This design was run with modified .lib files in place of the original ASAP7 PDK's. Gate delays, capacitances and power were changed (see the excerpt below), so these are not the results of the original ASAP7. The PDK's .lef, .gds and wire RC files are unchanged.

<file path="config.mk">
export PLATFORM = asap7
export DESIGN_NAME = l1_data_fill_ctrl_flat
export DESIGN_NICKNAME = d
export VERILOG_FILES = /design/src/rtl/l1_data_fill_ctrl_if.sv /design/src/rtl/l1_data_fill_ctrl.sv /design/src/flat_wrapper.sv
export SDC_FILE = /design/constraint.sdc
export NUM_CORES = 1
export LEC_CHECK = 0
export BUFFER_PORTS_ARGS = -buffer_cell BUFx2_ASAP7_75t_R
export CAP_MARGIN = 0
export CORE_ASPECT_RATIO = 0.7
export CORE_MARGIN = 2.5
export CORE_UTILIZATION = 30
export CORNER = TC
export CTS_CLUSTER_DIAMETER = 10
export DETAILED_ROUTE_END_ITERATION = 16
export GPL_ROUTABILITY_DRIVEN = 0
export PLACE_DENSITY_LB_ADDON = 0.1
export SYNTH_ARGS = -nofsm -noshare
export SYNTH_HDL_FRONTEND = slang
export SYNTH_SLANG_ARGS = --single-unit
export TC_NLDM_LIB_FILES = /design/modified/asap7sc7p5t_AO_RVT_TT_nldm_211120.lib /design/modified/asap7sc7p5t_INVBUF_RVT_TT_nldm_220122.lib /design/modified/asap7sc7p5t_OA_RVT_TT_nldm_211120.lib /design/modified/asap7sc7p5t_SIMPLE_RVT_TT_nldm_211120.lib /design/modified/asap7sc7p5t_SEQ_RVT_TT_nldm_220123.lib
</file>
<file path="constraint.sdc">
# times in ps, capacitances in fF
create_clock -name clk -period 299 [get_ports clk]
set_input_delay 59.8 -clock clk [delete_from_list [all_inputs] [get_ports clk]]
set_output_delay 59.8 -clock clk [all_outputs]
set_load 1 [all_outputs]
</file>
<file path="src/rtl/l1_data_fill_ctrl_if.sv">
// Bus bundles for the L1 data fill controller: CPU request port, L1 register-file port,
// and next-level memory port. The controller is the slave of the CPU bus and master of the other two.

interface l1_cpu_if #(
    parameter int ADDR_W = 16,
    parameter int DATA_W = 16
);
    logic              cpu_req;
    logic              cpu_we;
    logic [ADDR_W-1:0] cpu_addr;
    logic [DATA_W-1:0] cpu_wdata;
    logic              cpu_busy;
    logic              cpu_ready;
    logic [DATA_W-1:0] cpu_rdata;

    modport master (
        output cpu_req, cpu_we, cpu_addr, cpu_wdata,
        input  cpu_busy, cpu_ready, cpu_rdata
    );

    modport slave (
        input  cpu_req, cpu_we, cpu_addr, cpu_wdata,
        output cpu_busy, cpu_ready, cpu_rdata
    );
endinterface

interface l1_array_if #(
    parameter int DATA_W = 16
);
    logic              l1_mode;
    logic [4:0]        l1_waddr;
    logic [DATA_W-1:0] l1_wdata;
    logic [4:0]        l1_raddr;
    logic [DATA_W-1:0] l1_rdata;

    modport master (
        output l1_mode, l1_waddr, l1_wdata, l1_raddr,
        input  l1_rdata
    );

    modport slave (
        input  l1_mode, l1_waddr, l1_wdata, l1_raddr,
        output l1_rdata
    );
endinterface

interface l1_mem_if #(
    parameter int ADDR_W = 16,
    parameter int DATA_W = 16
);
    logic              mem_req;
    logic              mem_we;
    logic [ADDR_W-1:0] mem_addr;
    logic [DATA_W-1:0] mem_wdata;
    logic              mem_ack;
    logic [DATA_W-1:0] mem_rdata;

    modport master (
        output mem_req, mem_we, mem_addr, mem_wdata,
        input  mem_ack, mem_rdata
    );

    modport slave (
        input  mem_req, mem_we, mem_addr, mem_wdata,
        output mem_ack, mem_rdata
    );
endinterface

</file>
<file path="src/rtl/l1_data_fill_ctrl.sv">
// Direct-mapped tag/valid lookup and line-fill controller in front of a 32-word L1 data array.
// Loads miss into a whole-line fill from next-level memory; stores are write-through, no-write-allocate.

module l1_data_fill_ctrl #(
    parameter int ADDR_W     = 16,
    parameter int DATA_W     = 16,
    parameter int LINE_WORDS = 4
) (
    input  logic       clk,
    input  logic       reset,
    l1_cpu_if.slave    cpu,
    l1_array_if.master l1,
    l1_mem_if.master   mem
);

    localparam int OFF_W = $clog2(LINE_WORDS);
    localparam int IDX_W = 5 - OFF_W;
    localparam int TAG_W = ADDR_W - 5;
    localparam int LINES = 32 / LINE_WORDS;
    localparam logic [OFF_W-1:0] LAST_WORD = OFF_W'(LINE_WORDS - 1);

    typedef enum logic [2:0] {
        IDLE,
        LOOKUP,
        FILL,
        WRITE,
        DONE
    } state_t;

    state_t state;
    state_t stateNext;

    logic [ADDR_W-1:0] reqAddr;
    logic              reqWe;
    logic [DATA_W-1:0] reqWdata;
    logic              reqHit;

    logic [TAG_W-1:0]  tagStore [LINES];
    logic [LINES-1:0]  validBits;
    logic [OFF_W-1:0]  fillCnt;
    logic [DATA_W-1:0] cpuRdata;

    logic [TAG_W-1:0]  reqTag;
    logic [IDX_W-1:0]  reqIdx;
    logic [OFF_W-1:0]  reqOff;
    logic              hit;
    logic              lastWord;
    logic              accept;

    logic              memReq;
    logic              memWe;
    logic [ADDR_W-1:0] memAddr;
    logic [DATA_W-1:0] memWdata;
    logic              l1Mode;
    logic [4:0]        l1Waddr;
    logic [DATA_W-1:0] l1Wdata;
    logic [4:0]        l1Raddr;

    assign reqTag   = reqAddr[ADDR_W-1:5];
    assign reqIdx   = reqAddr[4:OFF_W];
    assign reqOff   = reqAddr[OFF_W-1:0];
    assign hit      = validBits[reqIdx] && (tagStore[reqIdx] == reqTag);
    assign lastWord = (fillCnt == LAST_WORD);
    assign accept   = (state == IDLE) && cpu.cpu_req;

    always_ff @(posedge clk or negedge reset) begin
        if (!reset) begin
            state <= IDLE;
        end else begin
            state <= stateNext;
        end
    end

    always_comb begin
        stateNext = state;
        memReq    = 1'b0;
        memWe     = 1'b0;
        memAddr   = '0;
        memWdata  = '0;
        l1Mode    = 1'b0;
        l1Waddr   = '0;
        l1Wdata   = '0;
        l1Raddr   = '0;
        case (state)
            IDLE: begin
                if (cpu.cpu_req) begin
                    stateNext = LOOKUP;
                end
            end
            LOOKUP: begin
                l1Raddr = reqAddr[4:0];
                if (reqWe) begin
                    stateNext = WRITE;
                end else if (hit) begin
                    stateNext = DONE;
                end else begin
                    stateNext = FILL;
                end
            end
            FILL: begin
                memReq  = 1'b1;
                memAddr = {reqTag, reqIdx, fillCnt};
                if (mem.mem_ack) begin
                    // Each returning word goes straight into the array in its ack cycle
                    l1Mode  = 1'b1;
                    l1Waddr = {reqIdx, fillCnt};
                    l1Wdata = mem.mem_rdata;
                    if (lastWord) begin
                        stateNext = DONE;
                    end
                end
            end
            WRITE: begin
                memReq   = 1'b1;
                memWe    = 1'b1;
                memAddr  = reqAddr;
                memWdata = reqWdata;
                if (mem.mem_ack) begin
                    if (reqHit) begin
                        l1Mode  = 1'b1;
                        l1Waddr = reqAddr[4:0];
                        l1Wdata = reqWdata;
                    end
                    stateNext = DONE;
                end
            end
            DONE: begin
                stateNext = IDLE;
            end
            default: begin
                stateNext = IDLE;
            end
        endcase
    end

    // Valid bits, fill counter and load data; a reset mid-fill leaves the line invalid
    always_ff @(posedge clk or negedge reset) begin
        if (!reset) begin
            validBits <= '0;
            fillCnt   <= '0;
            cpuRdata  <= '0;
        end else begin
            case (state)
                LOOKUP: begin
                    if (!reqWe) begin
                        if (hit) begin
                            cpuRdata <= l1.l1_rdata;
                        end else begin
                            validBits[reqIdx] <= 1'b0;
                            fillCnt           <= '0;
                        end
                    end
                end
                FILL: begin
                    if (mem.mem_ack) begin
                        fillCnt <= fillCnt + OFF_W'(1);
                        if (fillCnt == reqOff) begin
                            cpuRdata <= mem.mem_rdata;
                        end
                        if (lastWord) begin
                            validBits[reqIdx] <= 1'b1;
                        end
                    end
                end
                default: begin
                end
            endcase
        end
    end

    // Request registers and tags carry no reset: they are only read once qualified by state/valid
    always_ff @(posedge clk) begin
        if (accept) begin
            reqAddr  <= cpu.cpu_addr;
            reqWe    <= cpu.cpu_we;
            reqWdata <= cpu.cpu_wdata;
        end
        if (state == LOOKUP) begin
            reqHit <= hit;
        end
        if ((state == FILL) && mem.mem_ack && lastWord) begin
            tagStore[reqIdx] <= reqTag;
        end
    end

    assign cpu.cpu_busy  = (state != IDLE);
    assign cpu.cpu_ready = (state == DONE);
    assign cpu.cpu_rdata = cpuRdata;

    assign mem.mem_req   = memReq;
    assign mem.mem_we    = memWe;
    assign mem.mem_addr  = memAddr;
    assign mem.mem_wdata = memWdata;

    assign l1.l1_mode    = l1Mode;
    assign l1.l1_waddr   = l1Waddr;
    assign l1.l1_wdata   = l1Wdata;
    assign l1.l1_raddr   = l1Raddr;

endmodule

</file>
<file path="src/flat_wrapper.sv">
// flat-port wrapper written by rule: the top's interface ports become plain ports
module l1_data_fill_ctrl_flat 
#(
    parameter int ADDR_W     = 16,
    parameter int DATA_W     = 16,
    parameter int LINE_WORDS = 4
)
  (clk, reset, cpu_cpu_req, cpu_cpu_we, cpu_cpu_addr, cpu_cpu_wdata, cpu_cpu_busy, cpu_cpu_ready, cpu_cpu_rdata, l1_l1_mode, l1_l1_waddr, l1_l1_wdata, l1_l1_raddr, l1_l1_rdata, mem_mem_req, mem_mem_we, mem_mem_addr, mem_mem_wdata, mem_mem_ack, mem_mem_rdata);
  l1_cpu_if #(.ADDR_W(ADDR_W), .DATA_W(DATA_W)) cpu_i ();
  l1_array_if #(.DATA_W(DATA_W)) l1_i ();
  l1_mem_if #(.ADDR_W(ADDR_W), .DATA_W(DATA_W)) mem_i ();
  input  logic clk;
  input  logic reset;
  input wire logic [$bits(cpu_i.cpu_req)-1:0] cpu_cpu_req;
  input wire logic [$bits(cpu_i.cpu_we)-1:0] cpu_cpu_we;
  input wire logic [$bits(cpu_i.cpu_addr)-1:0] cpu_cpu_addr;
  input wire logic [$bits(cpu_i.cpu_wdata)-1:0] cpu_cpu_wdata;
  output wire logic [$bits(cpu_i.cpu_busy)-1:0] cpu_cpu_busy;
  output wire logic [$bits(cpu_i.cpu_ready)-1:0] cpu_cpu_ready;
  output wire logic [$bits(cpu_i.cpu_rdata)-1:0] cpu_cpu_rdata;
  output wire logic [$bits(l1_i.l1_mode)-1:0] l1_l1_mode;
  output wire logic [$bits(l1_i.l1_waddr)-1:0] l1_l1_waddr;
  output wire logic [$bits(l1_i.l1_wdata)-1:0] l1_l1_wdata;
  output wire logic [$bits(l1_i.l1_raddr)-1:0] l1_l1_raddr;
  input wire logic [$bits(l1_i.l1_rdata)-1:0] l1_l1_rdata;
  output wire logic [$bits(mem_i.mem_req)-1:0] mem_mem_req;
  output wire logic [$bits(mem_i.mem_we)-1:0] mem_mem_we;
  output wire logic [$bits(mem_i.mem_addr)-1:0] mem_mem_addr;
  output wire logic [$bits(mem_i.mem_wdata)-1:0] mem_mem_wdata;
  input wire logic [$bits(mem_i.mem_ack)-1:0] mem_mem_ack;
  input wire logic [$bits(mem_i.mem_rdata)-1:0] mem_mem_rdata;
  assign cpu_i.cpu_req = cpu_cpu_req;
  assign cpu_i.cpu_we = cpu_cpu_we;
  assign cpu_i.cpu_addr = cpu_cpu_addr;
  assign cpu_i.cpu_wdata = cpu_cpu_wdata;
  assign cpu_cpu_busy = cpu_i.cpu_busy;
  assign cpu_cpu_ready = cpu_i.cpu_ready;
  assign cpu_cpu_rdata = cpu_i.cpu_rdata;
  assign l1_l1_mode = l1_i.l1_mode;
  assign l1_l1_waddr = l1_i.l1_waddr;
  assign l1_l1_wdata = l1_i.l1_wdata;
  assign l1_l1_raddr = l1_i.l1_raddr;
  assign l1_i.l1_rdata = l1_l1_rdata;
  assign mem_mem_req = mem_i.mem_req;
  assign mem_mem_we = mem_i.mem_we;
  assign mem_mem_addr = mem_i.mem_addr;
  assign mem_mem_wdata = mem_i.mem_wdata;
  assign mem_i.mem_ack = mem_mem_ack;
  assign mem_i.mem_rdata = mem_mem_rdata;
  l1_data_fill_ctrl #(.ADDR_W(ADDR_W), .DATA_W(DATA_W), .LINE_WORDS(LINE_WORDS)) u_core (.clk(clk), .reset(reset), .cpu(cpu_i), .l1(l1_i), .mem(mem_i));
endmodule
</file>
<file path="asap7_excerpts/config.mk">
# From asap7/config.mk (excerpt)
# A value set with ?= is a default, which the design's own settings replace.
export DONT_USE_CELLS          = *x1p*_ASAP7* *xp*_ASAP7*
export DONT_USE_CELLS          += SDF* ICG*
export IO_PLACER_H             ?= M4
export IO_PLACER_V             ?= M5
export MIN_ROUTING_LAYER       ?= M2
export MIN_CLK_ROUTING_LAYER   ?= M4
export MAX_ROUTING_LAYER       ?= M7
</file>
<file path="asap7_excerpts/tech.lef">
# From asap7/lef/asap7_tech_1x_201209.lef (excerpt)
LAYER M2
  TYPE ROUTING ;
  DIRECTION HORIZONTAL ;
  WIDTH 0.018 ;
  PITCH 0.045 0.036 ;
END M2
LAYER M3
  TYPE ROUTING ;
  DIRECTION VERTICAL ;
  PITCH 0.036 ;
  WIDTH 0.018 ;
END M3
LAYER M4
  TYPE ROUTING ;
  DIRECTION HORIZONTAL ;
  PITCH 0.048 ;
  WIDTH 0.024 ;
END M4
LAYER M5
  TYPE ROUTING ;
  DIRECTION VERTICAL ;
  PITCH 0.048 ;
  WIDTH 0.024 ;
END M5
LAYER M6
  TYPE ROUTING ;
  DIRECTION HORIZONTAL ;
  PITCH 0.064 ;
  WIDTH 0.032 ;
END M6
LAYER M7
  TYPE ROUTING ;
  DIRECTION VERTICAL ;
  PITCH 0.064 ;
  WIDTH 0.032 ;
  TYPE ROUTING ;
  DIRECTION VERTICAL ;
END M7
# From asap7/lef/asap7sc7p5t_28_R_1x_220121a.lef (excerpt)
SITE asap7sc7p5t
  CLASS CORE ;
  SIZE 0.054 BY 0.270 ;
END asap7sc7p5t
</file>
<file path="asap7_excerpts/setRC.tcl">
# From asap7/setRC.tcl (excerpt)
# kohm/um and fF/um, for estimates until the routed wires are extracted.
set_layer_rc -layer M2 -resistance 4.62311E-02 -capacitance 1.84542E-01
set_layer_rc -layer M3 -resistance 3.63251E-02 -capacitance 1.53955E-01
set_layer_rc -layer M4 -resistance 2.03083E-02 -capacitance 1.89434E-01
set_layer_rc -layer M5 -resistance 1.93005E-02 -capacitance 1.71593E-01
set_layer_rc -layer M6 -resistance 1.18619E-02 -capacitance 1.76146E-01
set_layer_rc -layer M7 -resistance 1.25311E-02 -capacitance 1.47030E-01
set_wire_rc -signal -resistance 3.23151E-02 -capacitance 1.73323E-01
set_wire_rc -clock -resistance 5.13971E-02 -capacitance 1.44549E-01
</file>
<file path="asap7_excerpts/modified/cells.lib">
/* modified .lib (not the original values) */
/* Excerpt of the modified library that the flow read. Cells: for some kinds of gate, the type with
   the most total area after synthesis. Some cells of the worst setup path after synthesis are
   included. Some of that path's arcs have their delay table, with only the index points near the
   path's slews and loads. The other tables are samples, cut to their first index points. All files
   have the units and conditions of the first. Everything else is left out. */
/* /design/modified/asap7sc7p5t_AO_RVT_TT_nldm_211120.lib (modified) */
library (asap7sc7p5t_AO_RVT_TT_nldm_211120) {
  delay_model : table_lookup;
  capacitive_load_unit (1,ff);
  leakage_power_unit : "1pW";
  time_unit : "1ps";
  voltage_unit : "1V";
  nom_voltage : 0.7;
  lu_table_template (delay_template_7x7_x1) {
    variable_1 : input_net_transition;
    variable_2 : total_output_net_capacitance;
  }
  cell (AO21x1_ASAP7_75t_R) {
    area : 0.08748;
    leakage_power () {
      value : 288.773;
    }
    pin (Y) {
      direction : output;
      function : "(A1 * A2) + (B)";
      timing () {
        related_pin : "A2";
        timing_sense : positive_unate;
        timing_type : combinational;
        cell_fall (delay_template_7x7_x1) {
          index_1 ("5, 10, 20");
          index_2 ("0.72, 1.44");
          values ( \
            "14.7415, 17.0943", \
            "15.8503, 18.206", \
            "18.2041, 20.5533" \
          );
        }
      }
    }
    pin (A1) {
      direction : input;
      capacitance : 0.378097;
    }
    pin (A2) {
      direction : input;
      capacitance : 0.387614;
    }
    pin (B) {
      direction : input;
      capacitance : 0.388101;
    }
  }
}
/* /design/modified/asap7sc7p5t_INVBUF_RVT_TT_nldm_220122.lib (modified) */
library (asap7sc7p5t_INVBUF_RVT_TT_nldm_211120) {
  lu_table_template (delay_template_7x7_x1) {
    variable_1 : input_net_transition;
    variable_2 : total_output_net_capacitance;
  }
  power_lut_template (power_template_7x7_x1) {
    variable_1 : input_transition_time;
    variable_2 : total_output_net_capacitance;
  }
  cell (BUFx2_ASAP7_75t_R) {
    area : 0.0729;
    leakage_power () {
      value : 212.825;
    }
    pin (Y) {
      direction : output;
      function : "A";
      internal_power () {
        related_pin : "A";
        rise_power (power_template_7x7_x1) {
          index_1 ("5, 10, 20");
          index_2 ("1.44, 2.88, 5.76");
          values ( \
            "0.126869, 0.132936, 0.138415", \
            "0.124208, 0.129771, 0.135976", \
            "0.11867, 0.122221, 0.126205" \
          );
        }
      }
    }
    pin (A) {
      direction : input;
      capacitance : 0.432766;
    }
  }
  cell (BUFx6f_ASAP7_75t_R) {
    area : 0.1458;
    pin (Y) {
      direction : output;
      function : "A";
      timing () {
        related_pin : "A";
        timing_sense : positive_unate;
        timing_type : combinational;
        cell_fall (delay_template_7x7_x1) {
          index_1 ("5, 10, 20");
          index_2 ("2.88, 5.76, 11.52, 23.04");
          values ( \
            "11.7333, 13.3972, 16.1794, 21.1457", \
            "13.0875, 14.7528, 17.5407, 22.5146", \
            "15.7327, 17.3744, 20.1626, 25.1246" \
          );
        }
      }
    }
    pin (A) {
      direction : input;
      capacitance : 0.974325;
    }
  }
  cell (INVx1_ASAP7_75t_R) {
    area : 0.04374;
    leakage_power () {
      value : 138.129;
    }
    pin (Y) {
      direction : output;
      function : "!A";
      timing () {
        related_pin : "A";
        timing_sense : negative_unate;
        timing_type : combinational;
        cell_rise (delay_template_7x7_x1) {
          index_1 ("5, 10");
          index_2 ("0.72, 1.44, 2.88");
          values ( \
            "6.28551, 8.95554, 14.1737", \
            "7.91642, 10.5705, 15.7547" \
          );
        }
      }
    }
    pin (A) {
      direction : input;
      capacitance : 0.588932;
    }
  }
}
/* /design/modified/asap7sc7p5t_OA_RVT_TT_nldm_211120.lib (modified) */
library (asap7sc7p5t_OA_RVT_TT_nldm_211120) {
  lu_table_template (delay_template_7x7_x1) {
    variable_1 : input_net_transition;
    variable_2 : total_output_net_capacitance;
  }
  cell (OA211x2_ASAP7_75t_R) {
    area : 0.11664;
    pin (Y) {
      direction : output;
      function : "(A1 * B * C) + (A2 * B * C)";
      timing () {
        related_pin : "A2";
        timing_sense : positive_unate;
        timing_type : combinational;
        cell_fall (delay_template_7x7_x1) {
          index_1 ("5, 10");
          index_2 ("1.44, 2.88");
          values ( \
            "24.6151, 27.712", \
            "25.6519, 28.7396" \
          );
        }
      }
    }
    pin (A1) {
      direction : input;
      capacitance : 0.361188;
    }
    pin (A2) {
      direction : input;
      capacitance : 0.382512;
    }
    pin (B) {
      direction : input;
      capacitance : 0.291421;
    }
    pin (C) {
      direction : input;
      capacitance : 0.299296;
    }
  }
  cell (OA21x2_ASAP7_75t_R) {
    area : 0.10206;
    leakage_power () {
      value : 289.85;
    }
    pin (Y) {
      direction : output;
      function : "(A1 * B) + (A2 * B)";
    }
    pin (A1) {
      direction : input;
      capacitance : 0.410466;
    }
    pin (A2) {
      direction : input;
      capacitance : 0.432819;
    }
    pin (B) {
      direction : input;
      capacitance : 0.423764;
    }
  }
}
/* /design/modified/asap7sc7p5t_SIMPLE_RVT_TT_nldm_211120.lib (modified) */
library (asap7sc7p5t_SIMPLE_RVT_TT_nldm_211120) {
  lu_table_template (delay_template_7x7_x1) {
    variable_1 : input_net_transition;
    variable_2 : total_output_net_capacitance;
  }
  power_lut_template (power_template_7x7_x1) {
    variable_1 : input_transition_time;
    variable_2 : total_output_net_capacitance;
  }
  cell (AND3x1_ASAP7_75t_R) {
    area : 0.08748;
    leakage_power () {
      value : 155.17;
    }
    pin (Y) {
      direction : output;
      function : "(A * B * C)";
      timing () {
        related_pin : "C";
        timing_sense : positive_unate;
        timing_type : combinational;
        cell_fall (delay_template_7x7_x1) {
          index_1 ("10, 20");
          index_2 ("0.72, 1.44, 2.88");
          values ( \
            "13.8184, 15.9986, 19.9899", \
            "16.5986, 18.7723, 22.7731" \
          );
        }
      }
    }
    pin (A) {
      direction : input;
      capacitance : 0.401033;
    }
    pin (B) {
      direction : input;
      capacitance : 0.37605;
    }
    pin (C) {
      direction : input;
      capacitance : 0.375557;
    }
  }
  cell (NAND2x1_ASAP7_75t_R) {
    area : 0.08748;
    leakage_power () {
      value : 120.431;
    }
    pin (Y) {
      direction : output;
      function : "(!A) + (!B)";
      timing () {
        related_pin : "A";
        timing_sense : negative_unate;
        timing_type : combinational;
        cell_rise (delay_template_7x7_x1) {
          index_1 ("5, 10, 20");
          index_2 ("0.72, 1.44, 2.88");
          values ( \
            "7.26397, 9.33891, 13.386", \
            "8.46475, 10.6078, 14.6413", \
            "11.0255, 13.1281, 17.2117" \
          );
        }
      }
      internal_power () {
        related_pin : "B";
        rise_power (power_template_7x7_x1) {
          index_1 ("5, 10");
          index_2 ("0.72, 1.44, 2.88");
          values ( \
            "0.106642, 0.110884, 0.11432", \
            "0.102447, 0.105771, 0.109615" \
          );
        }
      }
    }
    pin (A) {
      direction : input;
      capacitance : 0.683226;
    }
    pin (B) {
      direction : input;
      capacitance : 0.683328;
    }
  }
  cell (NOR2x1_ASAP7_75t_R) {
    area : 0.08748;
    leakage_power () {
      value : 113.247;
    }
    pin (Y) {
      direction : output;
      function : "(!A * !B)";
      timing () {
        related_pin : "A";
        timing_sense : negative_unate;
        timing_type : combinational;
        cell_rise (delay_template_7x7_x1) {
          index_1 ("5, 10");
          index_2 ("0.72, 1.44, 2.88");
          values ( \
            "9.49606, 12.3667, 18.0219", \
            "11.0345, 13.9278, 19.6124" \
          );
        }
      }
    }
    pin (A) {
      direction : input;
      capacitance : 0.791074;
    }
    pin (B) {
      direction : input;
      capacitance : 0.803572;
    }
  }
  cell (OR3x1_ASAP7_75t_R) {
    area : 0.08748;
    leakage_power () {
      value : 143.24;
    }
    pin (Y) {
      direction : output;
      function : "(A) + (B) + (C)";
      timing () {
        related_pin : "C";
        timing_sense : positive_unate;
        timing_type : combinational;
        cell_fall (delay_template_7x7_x1) {
          index_1 ("5, 10");
          index_2 ("0.72, 1.44");
          values ( \
            "33.8323, 38.1582", \
            "35.1795, 39.5317" \
          );
        }
      }
    }
    pin (A) {
      direction : input;
      capacitance : 0.561934;
    }
    pin (B) {
      direction : input;
      capacitance : 0.525409;
    }
    pin (C) {
      direction : input;
      capacitance : 0.525681;
    }
  }
  cell (TIEHIx1_ASAP7_75t_R) {
    area : 0.04374;
    leakage_power () {
      value : 1.17496;
    }
    pin (H) {
      direction : output;
      function : "1";
    }
  }
  cell (XOR2x2_ASAP7_75t_R) {
    area : 0.16038;
    leakage_power () {
      value : 421.159;
    }
    pin (Y) {
      direction : output;
      function : "(A * !B) + (!A * B)";
      timing () {
        related_pin : "A";
        timing_sense : positive_unate;
        timing_type : combinational;
        when : "!B";
        cell_rise (delay_template_7x7_x1) {
          index_1 ("5, 10");
          index_2 ("1.44, 2.88, 5.76");
          values ( \
            "29.5646, 34.5786, 43.1718", \
            "31.1128, 36.1234, 44.7165" \
          );
        }
      }
    }
    pin (A) {
      direction : input;
      capacitance : 0.73667;
    }
    pin (B) {
      direction : input;
      capacitance : 0.777625;
    }
  }
}
/* /design/modified/asap7sc7p5t_SEQ_RVT_TT_nldm_220123.lib (modified) */
library (asap7sc7p5t_SEQ_RVT_TT_nldm_220123) {
  lu_table_template (delay_template_7x7) {
    variable_1 : input_net_transition;
    variable_2 : total_output_net_capacitance;
  }
  power_lut_template (passive_power_template_7x1) {
    variable_1 : input_transition_time;
  }
  cell (DFFHQNx1_ASAP7_75t_R) {
    area : 0.2916;
    leakage_power () {
      value : 321.632;
    }
    pin (QN) {
      direction : output;
      function : "IQN";
      timing () {
        related_pin : "CLK";
        timing_sense : non_unate;
        timing_type : rising_edge;
        cell_fall (delay_template_7x7) {
          index_1 ("5, 10, 20");
          index_2 ("0.72, 1.44, 2.88, 5.76");
          values ( \
            "34.9553, 38.9844, 45.3876, 54.9558", \
            "36.2942, 40.3222, 46.726, 56.2945", \
            "38.8132, 42.8423, 49.2448, 58.8158" \
          );
        }
      }
    }
    pin (CLK) {
      direction : input;
      capacitance : 0.34181;
      internal_power () {
        when : "(!D * !QN)";
        fall_power (passive_power_template_7x1) {
          index_1 ("5, 10, 20");
          values ( \
            "0.309872, 0.308019, 0.304833" \
          );
        }
      }
    }
    pin (D) {
      direction : input;
      capacitance : 0.402352;
    }
    ff (IQN,IQNN) {
      clocked_on : "CLK";
      next_state : "!D";
    }
  }
}
</file>
(results with the modified .lib)
-- After elaboration in Yosys (flattened, before gate mapping)
Memories as Yosys holds them, arrays and structs flattened. A register that Yosys moved wholly into a read port is not among the register bits.
Cells that the tools add are included.
- $add $sub $neg: 1
- multipliers: 0
- div/mod/pow operators: 0
- magnitude comparators: 2
- eq/ne operators: 15
- shifts and indexed selects: 0
- multiplexer cells: 45
- bitwise operators: 3
- reductions and logical operators: 13
- operator list (operator ; count):
    16-bit 2-to-1 mux ; 8
    16-bit case mux with 2 select lines ; 3
    8-bit 2-to-1 mux ; 4
    3-bit 2-to-1 mux ; 7
    5-bit 2-to-1 mux ; 4
    8-bit case mux with 2 select lines ; 1
    3-bit case mux with 4 select lines ; 1
    11-bit equality test ; 1
    2-bit inequality test (second input constant) ; 5
    5-bit case mux with 2 select lines ; 1
    5-bit AND reduction ; 2
    1-bit 2-to-1 mux ; 9
    8-bit AND ; 1
    8-bit NOT ; 1
    8-bit bitwise OR ; 1
    4-bit AND reduction ; 2
    3-bit by 2-bit equality test with 1-bit output (second input constant) ; 2
    2-bit 2-to-1 mux ; 3
    2-bit by 1-bit inequality test with 1-bit output (second input constant) ; 3
    1-bit logical AND ; 5
    3-bit by 4-bit < comparator with 1-bit output (second input constant) ; 1
    2-bit case mux with 2 select lines ; 1
    1-bit binary-select mux with 3-bit select ; 1
    1-bit demux with 3-bit select ; 1
    other kinds (11) ; 11
- register bits: 63
- bits in latches: 0
- RAM bits: 88
- memory bits (read-only): 0
- memories: 1
- memory list (memory ; words ; bits a word ; rd ports ; clocked after memory_dff ; write ports ; RTL line ; RTL):
    u_core.tagStore ; 8 ; 11 ; 1 ; 1 ; 1 ; l1_data_fill_ctrl.sv:38 ; logic [TAG_W-1:0] tagStore [LINES];

-- Logic depth before layout (Yosys ltp)
- word-level depth: 9
- mapped depth: 13

-- Worst setup path after synthesis
OpenSTA, ideal clock, no wires.
- path kind: flip-flop to flip-flop
- start point: register (tool-made name)
- end point: register u_core.state[1]
- setup time: 5.5 ps
- arrival: 329.0 ps
- slack: -35.5 ps
- stages on the path, launching flop included: 12
- path through: DFFHQNx1 -> BUFx6f -> BUFx12f -> OA211x2 -> OR3x1 -> AND3x1 -> OR4x1 -> OR5x1 -> BUFx3 -> OR3x1 -> AO21x1 -> BUFx3
- RTL lines (element ; RTL line ; RTL):
    to (signal assigned) ; l1_data_fill_ctrl.sv:70 ; state <= stateNext;
    to (decl) ; l1_data_fill_ctrl.sv:30 ; state_t state;

-- The excerpt's cells in the synthesized netlist
- instances and area (library cell ; count ; total area (µm²)):
    DFFHQNx1 ; 125 ; 36.450
    BUFx2 ; 187 ; 13.632
    NAND2x1 ; 113 ; 9.885
    AO21x1 ; 95 ; 8.311
    OA21x2 ; 64 ; 6.532
    AND3x1 ; 56 ; 4.899
    NOR2x1 ; 54 ; 4.724
    OA211x2 ; 30 ; 3.499
    INVx1 ; 78 ; 3.412
    OR3x1 ; 16 ; 1.400
    XOR2x2 ; 2 ; 0.321
    BUFx6f ; 1 ; 0.146
    TIEHIx1 ; 1 ; 0.044
    other types (22) ; 200 ; 30.020
    all cells ; 1022 ; 123.274

-- Slew, load and delay along the worst setup path after synthesis
OpenSTA, ideal clock, no wires.
- path kind: flip-flop to flip-flop
- clock arrival at the launching flip-flop: 0.0 ps
- arc by arc (library cell ; arc ; edges ; slew at the input (ps) ; load capacitance (fF) ; cell delay (ps)):
    DFFHQNx1 ; CLK to QN ; rise to fall ; 0.0 ; 1.56 ; 38.2
    BUFx6f ; A to Y ; fall to fall ; 19.9 ; 6.85 ; 17.9
    BUFx12f ; A to Y ; fall to fall ; 9.3 ; 5.63 ; 13.2
    OA211x2 ; A2 to Y ; fall to fall ; 6.3 ; 0.53 ; 22.9
    OR3x1 ; C to Y ; fall to fall ; 9.7 ; 1.02 ; 36.9
    AND3x1 ; C to Y ; fall to fall ; 16.9 ; 0.52 ; 15.2
    OR4x1 ; B to Y ; fall to fall ; 6.0 ; 0.45 ; 39.9
    OR5x1 ; D to Y ; fall to fall ; 14.6 ; 1.75 ; 64.0
    BUFx3 ; A to Y ; fall to fall ; 28.8 ; 3.90 ; 21.0
    OR3x1 ; B to Y ; fall to fall ; 10.3 ; 0.39 ; 32.7
    AO21x1 ; A2 to Y ; fall to fall ; 11.9 ; 0.51 ; 15.6
    BUFx3 ; A to Y ; fall to fall ; 7.2 ; 0.40 ; 11.7
- arrival: 329.0 ps
- required time: 293.5 ps
- slack: -35.5 ps

(results with the modified .lib)
==> impl_summary.md <==
Outcome
The flow ran to the end, but the final reports show violations. The checks that failed: setup timing.

Clocking
The clock insertion delay at the later pin of the skew report is 55 ps. No sink is reached through more buffers than the 2 on the longest clock path. The tree built by TritonCTS fans out to between 150 and 200 sinks. The cell at the root of the clock tree is BUFx8. Clock tree synthesis inserted a total of 17 buffers. The CTS H-tree depth is 4. The quantity of hold-fixing buffers added after cts is 0. TritonCTS built the clock tree. The register clock-pin slew on the reported worst setup and hold paths is 9 ps.

Critical path
The worst setup path is captured at a flip-flop. The number of cells traversed by the worst register-to-register path is 11. The slowest stage cell on the critical path is OR5x1.

The data arrival time at the worst-slack endpoint is 381 ps. STA classifies the critical path startpoint as a flip-flop. The kind of cell with the highest combined delay along the critical path is simple AND/OR/NAND/NOR gates.

The delay of the slowest critical-path stage is around 61 ps. The buffer and inverter count on the worst path is 3. At the worst endpoint, the required time is around 340 ps.

The kind of critical path is flip-flop to flip-flop. The number of logic stages on the critical path including buffering is 11. The critical path goes through BUFx6f, NAND2x1, OA211x2, OR3x1, AND3x1, OR4x1, OR5x1, BUFx6f, BUFx3, OA211x2, AO21x1. The largest fanout on the critical path is 16.

Drt
In this run, the number of DRC markers left after iteration 0 of detailed routing was approximately 230. The overall via count from detail_route is 9037. In this run the remaining antenna-violating nets after routing total 0. After detailed routing, the number of remaining DRC violations is 0. The detail-routed via count per cell is 7.27.

The first-pass detailed-route iteration total is 4. The wire length per cell is 2.97 um. The total length of routed wires is 3690 um.

Layout
The number of antenna diodes in the final layout is 0. The library cell used most frequently in the layout, excluding fill and tap cells, is BUFx2. Cells fill 34.6% of the core in the end. The fraction of final layout cells sized beyond drive strength 1 is 38.8%. The area growth from synthesis to final layout is 13.3%. The library cells used most frequently in the layout, excluding fill and tap cells, are 148 x BUFx2, 125 x DFFHQNx1, 113 x NAND2x1. The area of all placed cells without fillers is roughly 140 um^2.

The layout has 1949 filler cells. The number of nets in the finished design is 1175. The finished layout holds 1243 standard cells, fillers aside.

Synthesis
The Yosys warning count is 1. The post-synthesis async set-or-reset flop share is a little under a fifth. Among all flip-flop cells after synthesis, the most frequent one is DFFHQNx1. Synthesis inferred 154 register bits.

The synthesized netlist occupies a cell area of between 100 and 150 um^2. The count of distinct cell types in the synthesized netlist is 35. Sequential cells were found to cover 38.5% of the synthesized design area.

The count of mapped cells out of synthesis is 1022. Dividing the synthesized area by the synthesized cell count gives 0.121 um^2.

STA
The post-route setup TNS is -969 ps. The number of pins with negative max-slew slack in the final report is 0. The minimum setup slack in the final design is -37.6 ps.

Setup violations remaining at the end of the flow were counted as 29. The final setup skew is 6.70 ps. The worst-margin pin slew is 110 ps.

The worst path in the final design needs a cycle of 337 ps, including I/O delays and setup. The number of failing hold endpoints at the final stage was 0. Hold timing on the final database bottoms out at a slack of roughly 19 ps. After layout, the worst path uses 113% of the clock period.

Measured against its own limit, the worst slew margin works out to between 60% and 70%. The fmax is 2.97 GHz. Setup repair after global routing could not meet its margin everywhere.

Floorplanning
The height of the die is 22.0 um. The core area is 404 um^2. The number of placement rows is between 60 and 70. The die extent in x is between 20 and 30 um. In this run the count of I/O pins placed on the die edge is 148. For this configuration, the core starts out at a cell density of 30.5%.

The die covers 642 um^2.

Global route
The final global-route overflow total is 0. The wire length of the first global-routing pass is 5180 um. Entering global routing, the biggest net connects 43 pins.

Global routing used roughly 6.8% of the available tracks. The number of global-route vias before repair came to 7714.

Pwr
Overall power consumption after layout is estimated at 2.54 mW. VDD sags by at most 4.62 mV. For this design the static power due to leakage is 214 nW. The power density over cell area is 18200 nW/um^2.

Min path
The path class of the lowest-slack min-delay path is primary input to async pin.

Placement
The setup slack at placement is -38.0 ps. The wire-length estimate of the detail-placed layout is approximately 2900 um. Buffers placed on the I/O ports in this run total between 100 and 150. Counting tap cells, the placed design contains a total of about 1200 instances. After detailed placement, the total cell area comes to ~130 um^2.

Run
The max-capacitance violation count is 0.
## state kept, by name (all words and copies together) (netlist names), named ones only
register and cells:
u_core.validBits 8, u_core.reqWe 1, u_core.fillCnt 2, u_core.tagStore 88, u_core.state 3, u_core.cpu.cpu_rdata 16, u_core.reqHit 1, u_core.reqAddr 16
u_core.reqWdata 16
## power breakdown
part / internal (mW) / leakage, nW / switching [mW] / total (mW)
clock: 0.324 / 17.5 / 0.235 / 0.558
combinational: 0.639 / 151 / 0.700 / 1.34
sequential: 0.511 / 45.5 / 0.132 / 0.643
## worst reg2reg max path: cells and delay by family, from the launching register on
family | cells | stage delay, ps
and+or+nand+nor | 5 | 164
AOI/OAI and AO/OA | 3 | 68
buffers and inverters | 3 | 55
DFF | 1 | 41
## repair_timing
item,in CTS,in global routing
endpoints found under the setup margin,51,35
pin swaps,2,0
setup buffers,4,2
gates resized for setup,1,3
cloned,1,0
## cell families (layout without fill, tap and decap cells)
group / Yosys count / count (layout) / share of synthesized area, %
and+or+nand+nor: 305 / 305 / 22.0
buffers and inverters: 275 / 343 / 14.7
AOI/OAI and AO/OA: 283 / 284 / 24.2
xor gates and xnor gates: 4 / 4 / 0.532
DFF: 154 / 154 / 38.5
other: 1 / 29 / 0.0355
## final timing paths
check	end	slack, ps
worst max-delay path	u_core.cpu.cpu_rdata[10]	-38
worst min-delay path	u_core.cpu.cpu_rdata[3]	19
worst max register to register	u_core.cpu.cpu_rdata[10]	-38
worst min register to register	u_core.tagStore[1][5]	38
max in group asynchronous	u_core.validBits[1]	253
min in group clk	u_core.reqAddr[11]	21
## synth_stat cells (29+ instances only)
cell | count | share of area, %
INVx1 | 78 | 2.8
DFFHQNx1 | 125 | 30
NOR2x1 | 54 | 3.8
NAND2x1 | 113 | 8.0
AO21x1 | 95 | 6.7
AOI21x1 | 44 | 4.2
DFFASRHQNx1 | 29 | 8.9
BUFx2 | 187 | 11
AND3x1 | 56 | 4.0
AND2x2 | 51 | 3.6
OA211x2 | 30 | 2.8
OA21x2 | 64 | 5.3
## area by class of cell
type | count | area, um^2 | area share, %
clock buffers | 22 | 6.17 | 4.42
clock inverters | 10 | 0.816 | 0.585
inverters | 79 | 3.48 | 2.50
multi-input cells | 593 | 57.8 | 41.4
flip-flops and latches | 154 | 47.4 | 34.0
well taps | 124 | 3.62 | 2.59
tie cells | 29 | 1.27 | 0.908
repair buffers | 232 | 19.0 | 13.6
## routing by layer
layer  track usage, %  up-vias  wire length (um)
M7                  0        -                 0
M6                  0        0                 0
M5               2.60        0               233
M4               2.61      166               273
M3               10.2      490              1390
M2               18.1     4948              1800
M1                  -     3433                 -
Note: power is estimated with default switching activity, not from simulation.
